===== src/rtl/pc_fetch_unit_if.sv =====
// pc_fetch_unit_if
//   Bundles the fetch stage's control inputs, instruction-ROM bus and IF/ID
//   pipeline register outputs.
//   master : the fetch unit (drives ce, pc and the IF/ID fields)
//   slave  : the environment (hazard controller, ID stage, ROM, decode)
//   Signals:
//     stall_if, stall_id        hazard-controller stalls
//     branch_flag/target        taken branch/jump redirect from ID
//     flush/flush_pc            exception/eret redirect
//     inst_i                    word returned by the combinational ROM
//     ce, pc                    ROM chip enable and byte address (registered)
//     if_id_pc/inst/valid       IF/ID pipeline register contents
interface pc_fetch_unit_if;
    logic        stall_if;
    logic        stall_id;
    logic        branch_flag;
    logic [31:0] branch_target;
    logic        flush;
    logic [31:0] flush_pc;
    logic [31:0] inst_i;
    logic        ce;
    logic [31:0] pc;
    logic [31:0] if_id_pc;
    logic [31:0] if_id_inst;
    logic        if_id_valid;

    modport master (
        input  stall_if, stall_id, branch_flag, branch_target, flush, flush_pc, inst_i,
        output ce, pc, if_id_pc, if_id_inst, if_id_valid
    );

    modport slave (
        output stall_if, stall_id, branch_flag, branch_target, flush, flush_pc, inst_i,
        input  ce, pc, if_id_pc, if_id_inst, if_id_valid
    );
endinterface


===== src/rtl/pc_fetch_unit.sv =====
// pc_fetch_unit
//   Instruction-fetch stage of the five-stage MIPS pipeline. Holds the PC,
//   drives the ROM chip enable/address and captures the returned word with
//   its PC into the IF/ID register. Handles sequential increment, branch
//   redirect, exception flush and per-stage stalls.
//   Ports:
//     clk  pipeline clock, rising edge
//     rst  asynchronous active-high reset
//     fif  pc_fetch_unit_if.master (controls, ROM bus, IF/ID outputs)
//   All outputs come straight from flops.
module pc_fetch_unit #(
    parameter logic [31:0] RESET_PC = 32'h0000_0000,
    parameter int unsigned PC_STEP  = 4
) (
    input  logic               clk,
    input  logic               rst,
    pc_fetch_unit_if.master    fif
);

    localparam logic [31:0] AlignMask = 32'hFFFF_FFFC;

    logic        ce_q;
    logic [31:0] pc_q,       pc_d;
    logic [31:0] id_pc_q,    id_pc_d;
    logic [31:0] id_inst_q,  id_inst_d;
    logic        id_valid_q, id_valid_d;

    // PC stays at RESET_PC until ce has risen, so the first fetch is RESET_PC.
    always_comb begin
        pc_d = pc_q;
        if (ce_q) begin
            if (fif.flush) begin
                pc_d = fif.flush_pc & AlignMask;
            end else if (fif.stall_if) begin
                // A branch seen while stalled is dropped; ID re-asserts it.
                pc_d = pc_q;
            end else if (fif.branch_flag) begin
                pc_d = fif.branch_target & AlignMask;
            end else begin
                pc_d = pc_q + 32'(PC_STEP);
            end
        end
    end

    // Branches do not squash IF/ID: the delay-slot word is captured normally.
    always_comb begin
        id_pc_d    = id_pc_q;
        id_inst_d  = id_inst_q;
        id_valid_d = id_valid_q;
        if (fif.flush || (fif.stall_if && !fif.stall_id)) begin
            id_pc_d    = '0;
            id_inst_d  = '0;
            id_valid_d = 1'b0;
        end else if (fif.stall_id) begin
            // Covers the legal stall_if&stall_id case and the illegal
            // stall_id-only case alike: hold.
            id_pc_d    = id_pc_q;
            id_inst_d  = id_inst_q;
            id_valid_d = id_valid_q;
        end else if (!ce_q) begin
            id_pc_d    = '0;
            id_inst_d  = '0;
            id_valid_d = 1'b0;
        end else begin
            id_pc_d    = pc_q;
            id_inst_d  = fif.inst_i;
            id_valid_d = 1'b1;
        end
    end

    always_ff @(posedge clk or posedge rst) begin
        if (rst) begin
            ce_q       <= 1'b0;
            pc_q       <= RESET_PC;
            id_pc_q    <= '0;
            id_inst_q  <= '0;
            id_valid_q <= 1'b0;
        end else begin
            ce_q       <= 1'b1;
            pc_q       <= pc_d;
            id_pc_q    <= id_pc_d;
            id_inst_q  <= id_inst_d;
            id_valid_q <= id_valid_d;
        end
    end

    assign fif.ce          = ce_q;
    assign fif.pc          = pc_q;
    assign fif.if_id_pc    = id_pc_q;
    assign fif.if_id_inst  = id_inst_q;
    assign fif.if_id_valid = id_valid_q;

endmodule


===== src/flat_wrapper.sv =====
// flat-port wrapper written by rule: the top's interface ports become plain ports
module pc_fetch_unit_flat 
#(
    parameter logic [31:0] RESET_PC = 32'h0000_0000,
    parameter int unsigned PC_STEP  = 4
)
  (clk, rst, fif_stall_if, fif_stall_id, fif_branch_flag, fif_branch_target, fif_flush, fif_flush_pc, fif_inst_i, fif_ce, fif_pc, fif_if_id_pc, fif_if_id_inst, fif_if_id_valid);
  pc_fetch_unit_if fif_i ();
  input  logic clk;
  input  logic rst;
  input wire logic [$bits(fif_i.stall_if)-1:0] fif_stall_if;
  input wire logic [$bits(fif_i.stall_id)-1:0] fif_stall_id;
  input wire logic [$bits(fif_i.branch_flag)-1:0] fif_branch_flag;
  input wire logic [$bits(fif_i.branch_target)-1:0] fif_branch_target;
  input wire logic [$bits(fif_i.flush)-1:0] fif_flush;
  input wire logic [$bits(fif_i.flush_pc)-1:0] fif_flush_pc;
  input wire logic [$bits(fif_i.inst_i)-1:0] fif_inst_i;
  output wire logic [$bits(fif_i.ce)-1:0] fif_ce;
  output wire logic [$bits(fif_i.pc)-1:0] fif_pc;
  output wire logic [$bits(fif_i.if_id_pc)-1:0] fif_if_id_pc;
  output wire logic [$bits(fif_i.if_id_inst)-1:0] fif_if_id_inst;
  output wire logic [$bits(fif_i.if_id_valid)-1:0] fif_if_id_valid;
  assign fif_i.stall_if = fif_stall_if;
  assign fif_i.stall_id = fif_stall_id;
  assign fif_i.branch_flag = fif_branch_flag;
  assign fif_i.branch_target = fif_branch_target;
  assign fif_i.flush = fif_flush;
  assign fif_i.flush_pc = fif_flush_pc;
  assign fif_i.inst_i = fif_inst_i;
  assign fif_ce = fif_i.ce;
  assign fif_pc = fif_i.pc;
  assign fif_if_id_pc = fif_i.if_id_pc;
  assign fif_if_id_inst = fif_i.if_id_inst;
  assign fif_if_id_valid = fif_i.if_id_valid;
  pc_fetch_unit #(.RESET_PC(RESET_PC), .PC_STEP(PC_STEP)) u_core (.clk(clk), .rst(rst), .fif(fif_i));
endmodule

===== config.mk =====
export PLATFORM = ihp-sg13g2
export DESIGN_NAME = pc_fetch_unit_flat
export DESIGN_NICKNAME = d
export VERILOG_FILES = /design/src/rtl/pc_fetch_unit_if.sv /design/src/rtl/pc_fetch_unit.sv /design/src/flat_wrapper.sv
export SDC_FILE = /design/constraint.sdc
export NUM_CORES = 1
export LEC_CHECK = 0
export BUFFER_PORTS_ARGS = -buffer_cell sg13g2_buf_2
export CAP_MARGIN = 20
export CORE_MARGIN = 20
export CORE_UTILIZATION = 50
export CTS_BUF_LIST = sg13g2_buf_8
export DETAILED_ROUTE_END_ITERATION = 8
export PLACE_DENSITY = 0.87
export SYNTH_ARGS = -nofsm -noshare
export SYNTH_HDL_FRONTEND = slang
export SYNTH_SLANG_ARGS = --single-unit

===== constraint.sdc =====
create_clock -name clk -period 2.5 [get_ports clk]
set_input_delay 0.5 -clock clk [delete_from_list [all_inputs] [get_ports clk]]
set_output_delay 0.5 -clock clk [all_outputs]
set_load 0.02 [all_outputs]

==> results of run 1 <==
==> report_power, final <==
group / switching [W] / internal (W) / total, W
Clock: 0.000366 / 0.000497 / 0.000864
Sequential: 0.0000870 / 0.00216 / 0.00225
Combinational: 0.000257 / 0.000164 / 0.000421
==> logic make-up (layout without fill, tap and decap cells) <==
logic type | Yosys count | in the layout
other cells | 2 | 5
compound gates | 164 | 164
flops | 94 | 94
simple gates | 146 | 146
buf+inv | 126 | 349
==> placed cells by master (no fill, tap or decap), types with 8 or more instances in the layout <==
cell,instances
a21oi_1,27
a221oi_1,8
a22oi_1,81
and2_1,11
buf_1,63
buf_2,194
buf_8,18
dfrbpq_1,94
inv_1,73
nand2_1,21
nand3_1,19
nand4_1,12
nor2_1,33
nor3_1,15
o21ai_1,43
==> final timing paths <==
kind / to / slack (ns)
worst max-delay path: u_core.fif.pc[29]$_DFFE_PP0P_ / 0.60
worst min-delay path: u_core.fif.if_id_pc[23]$_DFFE_PP0P_ / 0.31
worst max register to register: u_core.fif.pc[29]$_DFFE_PP0P_ / 0.60
worst min register to register: u_core.fif.if_id_pc[23]$_DFFE_PP0P_ / 0.31
max in group asynchronous: u_core.fif.if_id_pc[26]$_DFFE_PP0P_ / 1.35
min in group asynchronous: u_core.fif.if_id_pc[15]$_DFFE_PP0P_ / 0.63
==> sequential cells by signal, indices dropped and copies added (netlist names) <==
register	flops
u_core.fif.ce	1
u_core.fif.if_id_pc	30
u_core.fif.pc	30
u_core.fif.if_id_valid	1
u_core.fif.if_id_inst	32
==> Yosys cell counts (all sizes together) <==
library cell and count:
and2 11, nand2b 7, a221oi 8, nand2 22, a22oi 81, or4 3
nor4 9, nand3 19, dfrbpq 94, tielo 1, nor2b 3, and3 3
and4 3, nor3 15, inv 71, or3 1, buf 55, tiehi 1
or2 4, nand4 12, a21o 5, a21oi 27, o21ai 43, nor2 34
==> area by class of cell <==
| type | instances | area share (%) |
|---|---|---|
| Timing Repair Buffer | 259 | 21.0 |
| Clock inverter | 2 | 0.101 |
| Inverter | 71 | 3.60 |
| Multi-Input combinational cell | 310 | 28.3 |
| Tie cell | 5 | 0.338 |
| Clock buffer | 17 | 3.74 |
| Sequential cell | 94 | 42.9 |
==> worst min-delay path, delay by kind of cell (launching register included) <==
| family | cells | cell delay, ns |
|---|---|---|
| flip-flops | 1 | 0.17 |
| AO/OA/AOI/OAI | 1 | 0.08 |
| buffers and inverters | 1 | 0.03 |
==> metrics by stage <==
step	worst slack, ns	utilization, %	power (W)
after CTS	0.639	65.9	0.00353
after floorplan	0.171	-	0.00250
final	0.602	65.9	0.00353
after global routing	0.504	65.9	0.00363
after detailed placement	0.646	63.4	0.00268
after global placement	0.709	63.4	0.00266
==> layer usage <==
metal / part of all wire (%) / routed length [um]
Metal5: 0 / 0
Metal4: 5.7 / 1320
Metal3: 42 / 9850
Metal2: 52 / 12000
==> run_results.csv, run 1 <==
group,metric,value,unit
outcome,run_status,"complete, but fails checks",
outcome,failed_checks,"max-fanout violations",
placement,place_congestion,0.581,
synthesis,synth_area_per_cell,16.2,um2
grt,grt_pass1_vias,4824,
sta,rsz0062_at_grt,"false",
worst_setup_path,slowest_stage,"nand4_1",
final_layout,area_growth,24.8,%
die,taps,0,
pwr,power_leakage,417,nW
worst_setup_path,crit_fanout,8,
detailed_routing,ant_nets,0,
final_layout,n_antenna_cell,0,
clock_tree,cts_resized,0,
sta,drv_fanout,1,
worst_setup_path,crit_path_frequent_cell,"nand4_1",
clock_tree,cts_tree,"built",
placement,place_inst,739,
final_layout,final_nets,860,
sta,period_share,75.9,%
grt,grt_max_degree,17,
synthesis,synth-seq-area-share,53.6,%
worst_setup_path,timing.rr.start,"u_core.fif.pc[4]$_DFFE_PP0P_",
synthesis,synth_cells,532,
synthesis,synth_compound_area_share,19.7,%
die,die-area,0.0293,mm2
placement,io_buffers,191,
worst_setup_path,worstSetupStartpoint,"u_core.fif.pc[4]$_DFFE_PP0P_",
worst_hold_path,holdPathStages,2,
die,start_util,52.8,%
sta,hold_slack,0.315,ns
worst_setup_path,ff2ff_path_depth,5,
sta,skew,0.00693,ns
synthesis,synth_top_area_share,53.6,%
grt,grt.metal4_usage,0.440,%
synthesis,synth_comb_area_leader,"compound AO/OA/AOI/OAI gates",
worst_hold_path,hold_path.class,"reg -> reg",
pwr,powerDensity,329,mW/mm2
sta,finalHoldViolCount,0,
clock_tree,cts_setup_buffers,0,
sta,min_period,1.90,ns
clock_tree,h-tree-depth,4,
worst_setup_path,critPathArrivalTime,2.00,ns
synthesis,synth_simple_gate_area_share,15.6,%
sta,relSlewSlack,80.3,%
worst_setup_path,cp-start-kind,"register",
die,die_w,171,um
detailed_routing,vias,4820,
die,die_y,171,um
final_layout,fill_cells,807,
worst_setup_path,path_class,"reg -> reg",
clock_tree,hold_buffers,0,
worst_setup_path,path_depth,5,
final_layout,seqCellArea,0.00460,mm2
detailed_routing,drcViolationCount,0,
sta,maxSlewViolCount,0,
detailed_routing,drt_first_pass_iters,4,
die,rows,33,
final_layout,stdcell_count,758,
worst_setup_path,cpPeakStageDelay,0.46,ns
synthesis,synth-xor-area-share,0,%
sta,fmax,0.527,GHz
clock_tree,root_buffer,"buf_8",
detailed_routing,drt_wl_total,23200,um
synthesis,synthTopCellsByArea,"dfrbpq_1 (54%), a22oi_1 (10%), o21ai_1 (4.5%), inv_1 (4.5%), buf_1 (3.0%)",
sta,setup_violations,0,
clock_tree,clock_path_buffers,2,
final_layout,fin_area,0.0107,mm2
clock_tree,numCtsBuffers,17,
clock_tree,clock_latency,0.23,ns
worst_setup_path,path_delay_family,"simple AND/OR/NAND/NOR gates",
synthesis,yosys_warnings,1,
grt,metal2_usage,27.9,%
placement,hpwl,18900,um
die,ios,200,
sta,fin_tns_setup,0,ns
grt,grt.busiest_layer,"Metal2",
clock_tree,path_clk_slew,0.03,ns
grt,antenna_found_initial,0,
die,fp.coreArea,0.0163,mm2
pwr,ir_drop,6120,uV
sta,worst_slew_pin_slew,0.494,ns
detailed_routing,wl_per_cell,30.6,um
synthesis,synth-seq-cells,94,
synthesis,netlist_area,0.00859,mm2
worst_setup_path,cp-end-kind,"register",
clock_tree,clock-sinks,94,
worst_hold_path,min_from,"u_core.fif.if_id_pc[23]$_DFFE_PP0P_",
worst_setup_path,critPathBufInv,0,
final_layout,post_route_cells_drive_above_1_share,28.8,%
worst_setup_path,path_cells,"nand4_1 > nor4_2 > nand4_1 > or4_1 > nand3_1",
placement,place_area,0.0103,mm2
final_layout,multiInputGateArea,0.00304,mm2
grt,overflow,0,
flow_run,cap_violations,0,
worst_setup_path,crit_required,2.60,ns
grt,grt_pass1_wl,34600,um
grt,grt_util_all_layers,10.6,%
detailed_routing,drt-initial-drc-count,384,
detailed_routing,avgViaCountPerCell,6.36,
synthesis,post-synth-top-area-cell,"dfrbpq_1",
grt,use_metal3,15.6,%
synthesis,muxShareOfSynthArea,0,%
synthesis,ys_types,31,
Note: power is estimated with default switching activity, not from simulation.
==> inputs of run 2 (changes only) <==
- clock period: 2.5 -> 1.9 ns (I/O delays scaled with it)
==> run_results.csv, run 2 (synthesized netlist as in run 1, its figures left out) <==
group,metric,value,unit
outcome,run_status,"complete, but fails checks",
outcome,failed_checks,"max-fanout violations",
sta,fmax,0.601,GHz
worst_setup_path,worstSetupStartpoint,"u_core.fif.pc[10]$_DFFE_PP0P_",
grt,grt_max_degree,17,
detailed_routing,dr_wl_metal3,9620,um
grt,overflow,0,
placement,hpwl,18800,um
worst_setup_path,crit_required,2.01,ns
placement,place_congestion,0.583,
sta,worst_slew_pin_slew,0.340,ns
die,ios,200,
clock_tree,cts_tree,"built",
clock_tree,clock-sinks,94,
worst_setup_path,timing.rr.start,"u_core.fif.pc[10]$_DFFE_PP0P_",
worst_setup_path,critPathArrivalTime,1.77,ns
clock_tree,hold_buffers,0,
clock_tree,numCtsBuffers,17,
clock_tree,clock_latency,0.23,ns
detailed_routing,wl_metal2,12100,um
sta,skew,0.00616,ns
final_layout,layout_common_cells,"buf_2 (198), dfrbpq_1 (94), a22oi_1 (81)",
worst_hold_path,hold_path.class,"reg -> reg",
worst_setup_path,ff2ff_path_depth,5,
sta,drv_fanout,1,
grt,grt_pass1_vias,4733,
final_layout,post_route_cells_drive_above_1_share,28.9,%
detailed_routing,ant_nets,0,
die,fp.coreArea,0.0163,mm2
worst_setup_path,cp-start-kind,"register",
detailed_routing,wl_per_cell,30.2,um
sta,fin_tns_setup,0,ns
worst_setup_path,endpoint,"u_core.fif.pc[22]$_DFFE_PP0P_",
grt,grt_util_all_layers,10.6,%
worst_setup_path,rrSetupSlack,0.24,ns
detailed_routing,drt_first_pass_iters,4,
final_layout,layout_commonest_cell,"buf_2",
die,die_w,171,um
clock_tree,h-tree-depth,4,
sta,relSlewSlack,86.4,%
die,die_y,171,um
clock_tree,clock_path_buffers,2,
worst_setup_path,path_class,"reg -> reg",
worst_setup_path,crit_fanout,7,
grt,grt_pass1_wl,34100,um
final_layout,post-route-util,66.3,%
die,taps,0,
final_layout,final_nets,870,
die,start_util,52.8,%
worst_setup_path,regToRegEndpoint,"u_core.fif.pc[22]$_DFFE_PP0P_",
final_layout,area_growth,25.7,%
detailed_routing,avgViaCountPerCell,6.27,
clock_tree,root_buffer,"buf_8",
pwr,powerDensity,432,mW/mm2
grt,antenna_found_initial,0,
sta,finalHoldViolCount,0,
clock_tree,cts_resized,0,
placement,io_buffers,191,
worst_setup_path,cp-end-kind,"register",
final_layout,n_antenna_cell,0,
detailed_routing,wl_metal4,1400,um
flow_run,cap_violations,0,
sta,min_period,1.66,ns
final_layout,stdcell_count,768,
clock_tree,cts_setup_buffers,0,
sta,rsz0062_at_grt,"false",
clock_tree,path_clk_slew,0.03,ns
detailed_routing,drt-initial-drc-count,333,
final_layout,largest_register_ffs,32,
detailed_routing,highest_layer,"Metal5",
sta,period_share,87.6,%
detailed_routing,vias,4814,
pwr,power_leakage,413,nW
pwr,ir_drop,10300,uV
detailed_routing,drcViolationCount,0,
placement,place_inst,749,
sta,setup_violations,0,
die,rows,33,
sta,maxSlewViolCount,0,
detailed_routing,drt_wl_total,23200,um
die,die-area,0.0293,mm2
## run 2: cell types whose count changed in the layout (fill, tap and decap cells not counted)
cell and delta:
buf_1 +7, buf_2 +4, buf_4 -1, inv_1 -1
inv_2 +1
## run 2: critical path, cell delays in order (launching register included)
cell and delay [ns]:
dfrbpq_1 0.26, nand4_1 0.31, nor4_2 0.31, nand3_1 0.37
nor3_1 0.19, o21ai_1 0.10
## run 2: worst min-delay path by stage
stage                                                     from                               endpoint  slack (ns)  depth (start not counted)
after floorplan           u_core.fif.if_id_inst[0]$_DFFE_PP0P_   u_core.fif.if_id_inst[0]$_DFFE_PP0P_        0.35                          2
after global placement      u_core.fif.if_id_valid$_DFFE_PP0P_     u_core.fif.if_id_valid$_DFFE_PP0P_        0.30                          1
after detailed placement   u_core.fif.if_id_pc[31]$_DFFE_PP0P_    u_core.fif.if_id_pc[31]$_DFFE_PP0P_        0.31                          2
after CTS                                       fif_inst_i[21]  u_core.fif.if_id_inst[21]$_DFFE_PP0P_        0.31                          3
after global routing                            fif_inst_i[21]  u_core.fif.if_id_inst[21]$_DFFE_PP0P_        0.30                          3
final                       u_core.fif.if_id_pc[9]$_DFFE_PP0P_     u_core.fif.if_id_pc[9]$_DFFE_PP0P_        0.32                          2
## run 2: stage by stage
stage	instance area (um2)	worst slack [ns]	hold slack, ns	power, W
global route	10800	0.0788	0.304	0.00482
floorplan	8620	0.491	0.352	0.00328
detailed placement	10400	0.272	0.306	0.00353
CTS	10800	0.246	0.309	0.00469
finish	10800	0.235	0.317	0.00467
global placement	10400	0.349	0.297	0.00350
## run 2: per-layer routing
| layer | vias up | global-route usage (%) |
|---|---|---|
| Metal5 | - | 0 |
| Metal2 | 2201 | 28.1 |
| Metal1 | 2401 | - |
| Metal3 | 210 | 15.1 |
| Metal4 | 2 | 0.864 |
## run 2: where the power goes
group          internal (W)  switching [W]
combinational      0.000218       0.000336
sequential          0.00284       0.000116
clock              0.000655       0.000507
## run 2: area by class of cell
cell class	instances	area [um2]
clock buffer	17	401
clock inverter	2	10.9
fill	805	5480
inverter	71	388
multi-input combinational	310	3040
sequential	94	4600
tie	5	36.3
timing repair buffer	269	2330
==> inputs of run 3 (changes only) <==
- PLACE_DENSITY: 0.87 -> 0.82
==> run_results.csv, run 3 (synthesized netlist as in run 1, its figures left out) <==
group,metric,value,unit
clock_tree,root_buffer,"buf_8",
final_layout,post-route-util,66.3,%
die,die_y,171,um
worst_setup_path,crit_fanout,8,
worst_setup_path,crit_required,2.01,ns
pwr,ir_drop,7170,uV
grt,grt_max_degree,17,
worst_setup_path,crit_path_frequent_cell,"nand4_1",
detailed_routing,drcViolationCount,0,
sta,fin_tns_setup,0,ns
die,taps,0,
clock_tree,cts_setup_buffers,0,
placement,place_inst,749,
grt,grt_pass1_wl,34100,um
detailed_routing,wl_per_cell,29.6,um
final_layout,layout_commonest_cell,"buf_2",
die,fp.coreArea,0.0163,mm2
pwr,p_comb_share,11.8,%
clock_tree,cts_tree,"built",
sta,drv_fanout,1,
pwr,powerDensity,431,mW/mm2
final_layout,final_nets,870,
die,ios,200,
sta,worst_slack,0.137,ns
sta,finalHoldViolCount,0,
worst_hold_path,hold_path.class,"reg -> reg",
pwr,pwr-share-seq,63.5,%
placement,place_congestion,0.590,
worst_setup_path,cp-start-kind,"register",
detailed_routing,vias,4760,
grt,grt_util_all_layers,10.4,%
die,die_w,171,um
clock_tree,clock_latency,0.23,ns
detailed_routing,avgViaCountPerCell,6.20,
clock_tree,hold_buffers,0,
clock_tree,cts_resized,0,
grt,grt_pass1_vias,4760,
sta,min_period,1.76,ns
final_layout,post_route_cells_drive_above_1_share,28.3,%
final_layout,stdcell_count,768,
placement,place_area,0.0104,mm2
worst_setup_path,path_class,"reg -> reg",
worst_setup_path,cp-end-kind,"register",
detailed_routing,ant_nets,0,
detailed_routing,drt-initial-drc-count,274,
pwr,internal-power,0.00371,W
sta,period_share,92.8,%
worst_setup_path,rrSetupSlack,0.14,ns
sta,setup_violations,0,
worst_setup_path,slowest_stage,"nand4_1",
outcome,failed_checks,"max-fanout violations",
pwr,p_switching,0.000941,W
sta,relSlewSlack,85.8,%
final_layout,layout_common_cells,"buf_2 (193), dfrbpq_1 (94), a22oi_1 (81)",
worst_setup_path,cpPeakStageDelay,0.39,ns
pwr,p_clk_share,24.7,%
clock_tree,path_clk_slew,0.03,ns
placement,dp_slack,0.177,ns
final_layout,n_antenna_cell,0,
die,rows,33,
outcome,run_status,"complete, but fails checks",
sta,skew,0.00813,ns
sta,worst_slew_pin_slew,0.356,ns
detailed_routing,drt_wl_total,22700,um
pwr,power_leakage,409,nW
flow_run,cap_violations,0,
final_layout,largest_register_ffs,32,
sta,fmax,0.567,GHz
pwr,p_sw_share,20.2,%
sta,maxSlewViolCount,0,
clock_tree,clock-sinks,94,
die,die-area,0.0293,mm2
grt,antenna_found_initial,0,
placement,hpwl,18400,um
clock_tree,numCtsBuffers,17,
clock_tree,clock_path_buffers,2,
final_layout,area_growth,25.6,%
grt,overflow,0,
detailed_routing,drt_first_pass_iters,4,
placement,io_buffers,191,
worst_setup_path,path_cells,"nand4_1 > nor4_2 > nand4_1 > or4_1 > nand3_1",
worst_setup_path,critPathArrivalTime,1.87,ns
sta,rsz0062_at_grt,"false",
final_layout,fin_area,0.0108,mm2
clock_tree,h-tree-depth,4,
die,start_util,52.8,%
-- run 3: critical path: cells and delay by family, from the launching register on --
| kind | cells | cell delay, ns |
|---|---|---|
| simple gates | 5 | 1.39 |
| flops | 1 | 0.26 |
-- run 3: worst paths after layout --
kind / to / depth (start not counted) / from
worst max-delay path: u_core.fif.pc[29]$_DFFE_PP0P_ / 5 / u_core.fif.pc[4]$_DFFE_PP0P_
max in group asynchronous: u_core.fif.pc[4]$_DFFE_PP0P_ / 4 / rst
worst max register to register: u_core.fif.pc[29]$_DFFE_PP0P_ / 5 / u_core.fif.pc[4]$_DFFE_PP0P_
min in group asynchronous: u_core.fif.pc[15]$_DFFE_PP0P_ / 3 / rst
worst min register to register: u_core.fif.if_id_pc[2]$_DFFE_PP0P_ / 2 / u_core.fif.if_id_pc[2]$_DFFE_PP0P_
worst min-delay path: u_core.fif.if_id_pc[2]$_DFFE_PP0P_ / 2 / u_core.fif.if_id_pc[2]$_DFFE_PP0P_
-- run 3: through the flow --
stage	hold slack, ns	total power [W]
CTS	0.317	0.00467
detailed placement	0.306	0.00353
global placement	0.300	0.00350
floorplan	0.352	0.00328
finish	0.316	0.00465
global route	0.317	0.00480
-- run 3: power groups by stage --
stage | combinational, W | clock [W] | sequential [W]
floorplan | 0.000273 | 0 | 0.00301
global placement | 0.000534 | 0 | 0.00297
detailed placement | 0.000549 | 0 | 0.00298
CTS | 0.000551 | 0.00116 | 0.00295
global route | 0.000600 | 0.00122 | 0.00297
finish | 0.000549 | 0.00115 | 0.00296
-- run 3: final cells by class --
type / count / area (um2)
sequential: 94 / 4600
inverter: 71 / 388
timing repair buffer: 269 / 2320
multi-input combinational: 310 / 3040
tie: 5 / 36.3
clock buffer: 17 / 401
fill: 811 / 5490
clock inverter: 2 / 10.9
-- run 3: metal layers --
layer / routed length, um / vias to the layer above / global-route usage [%]
Metal5: 6 / - / 0
Metal2: 12200 / 2214 / 27.1
Metal4: 641 / 4 / 0
Metal1: - / 2399 / -
Metal3: 9880 / 143 / 15.8
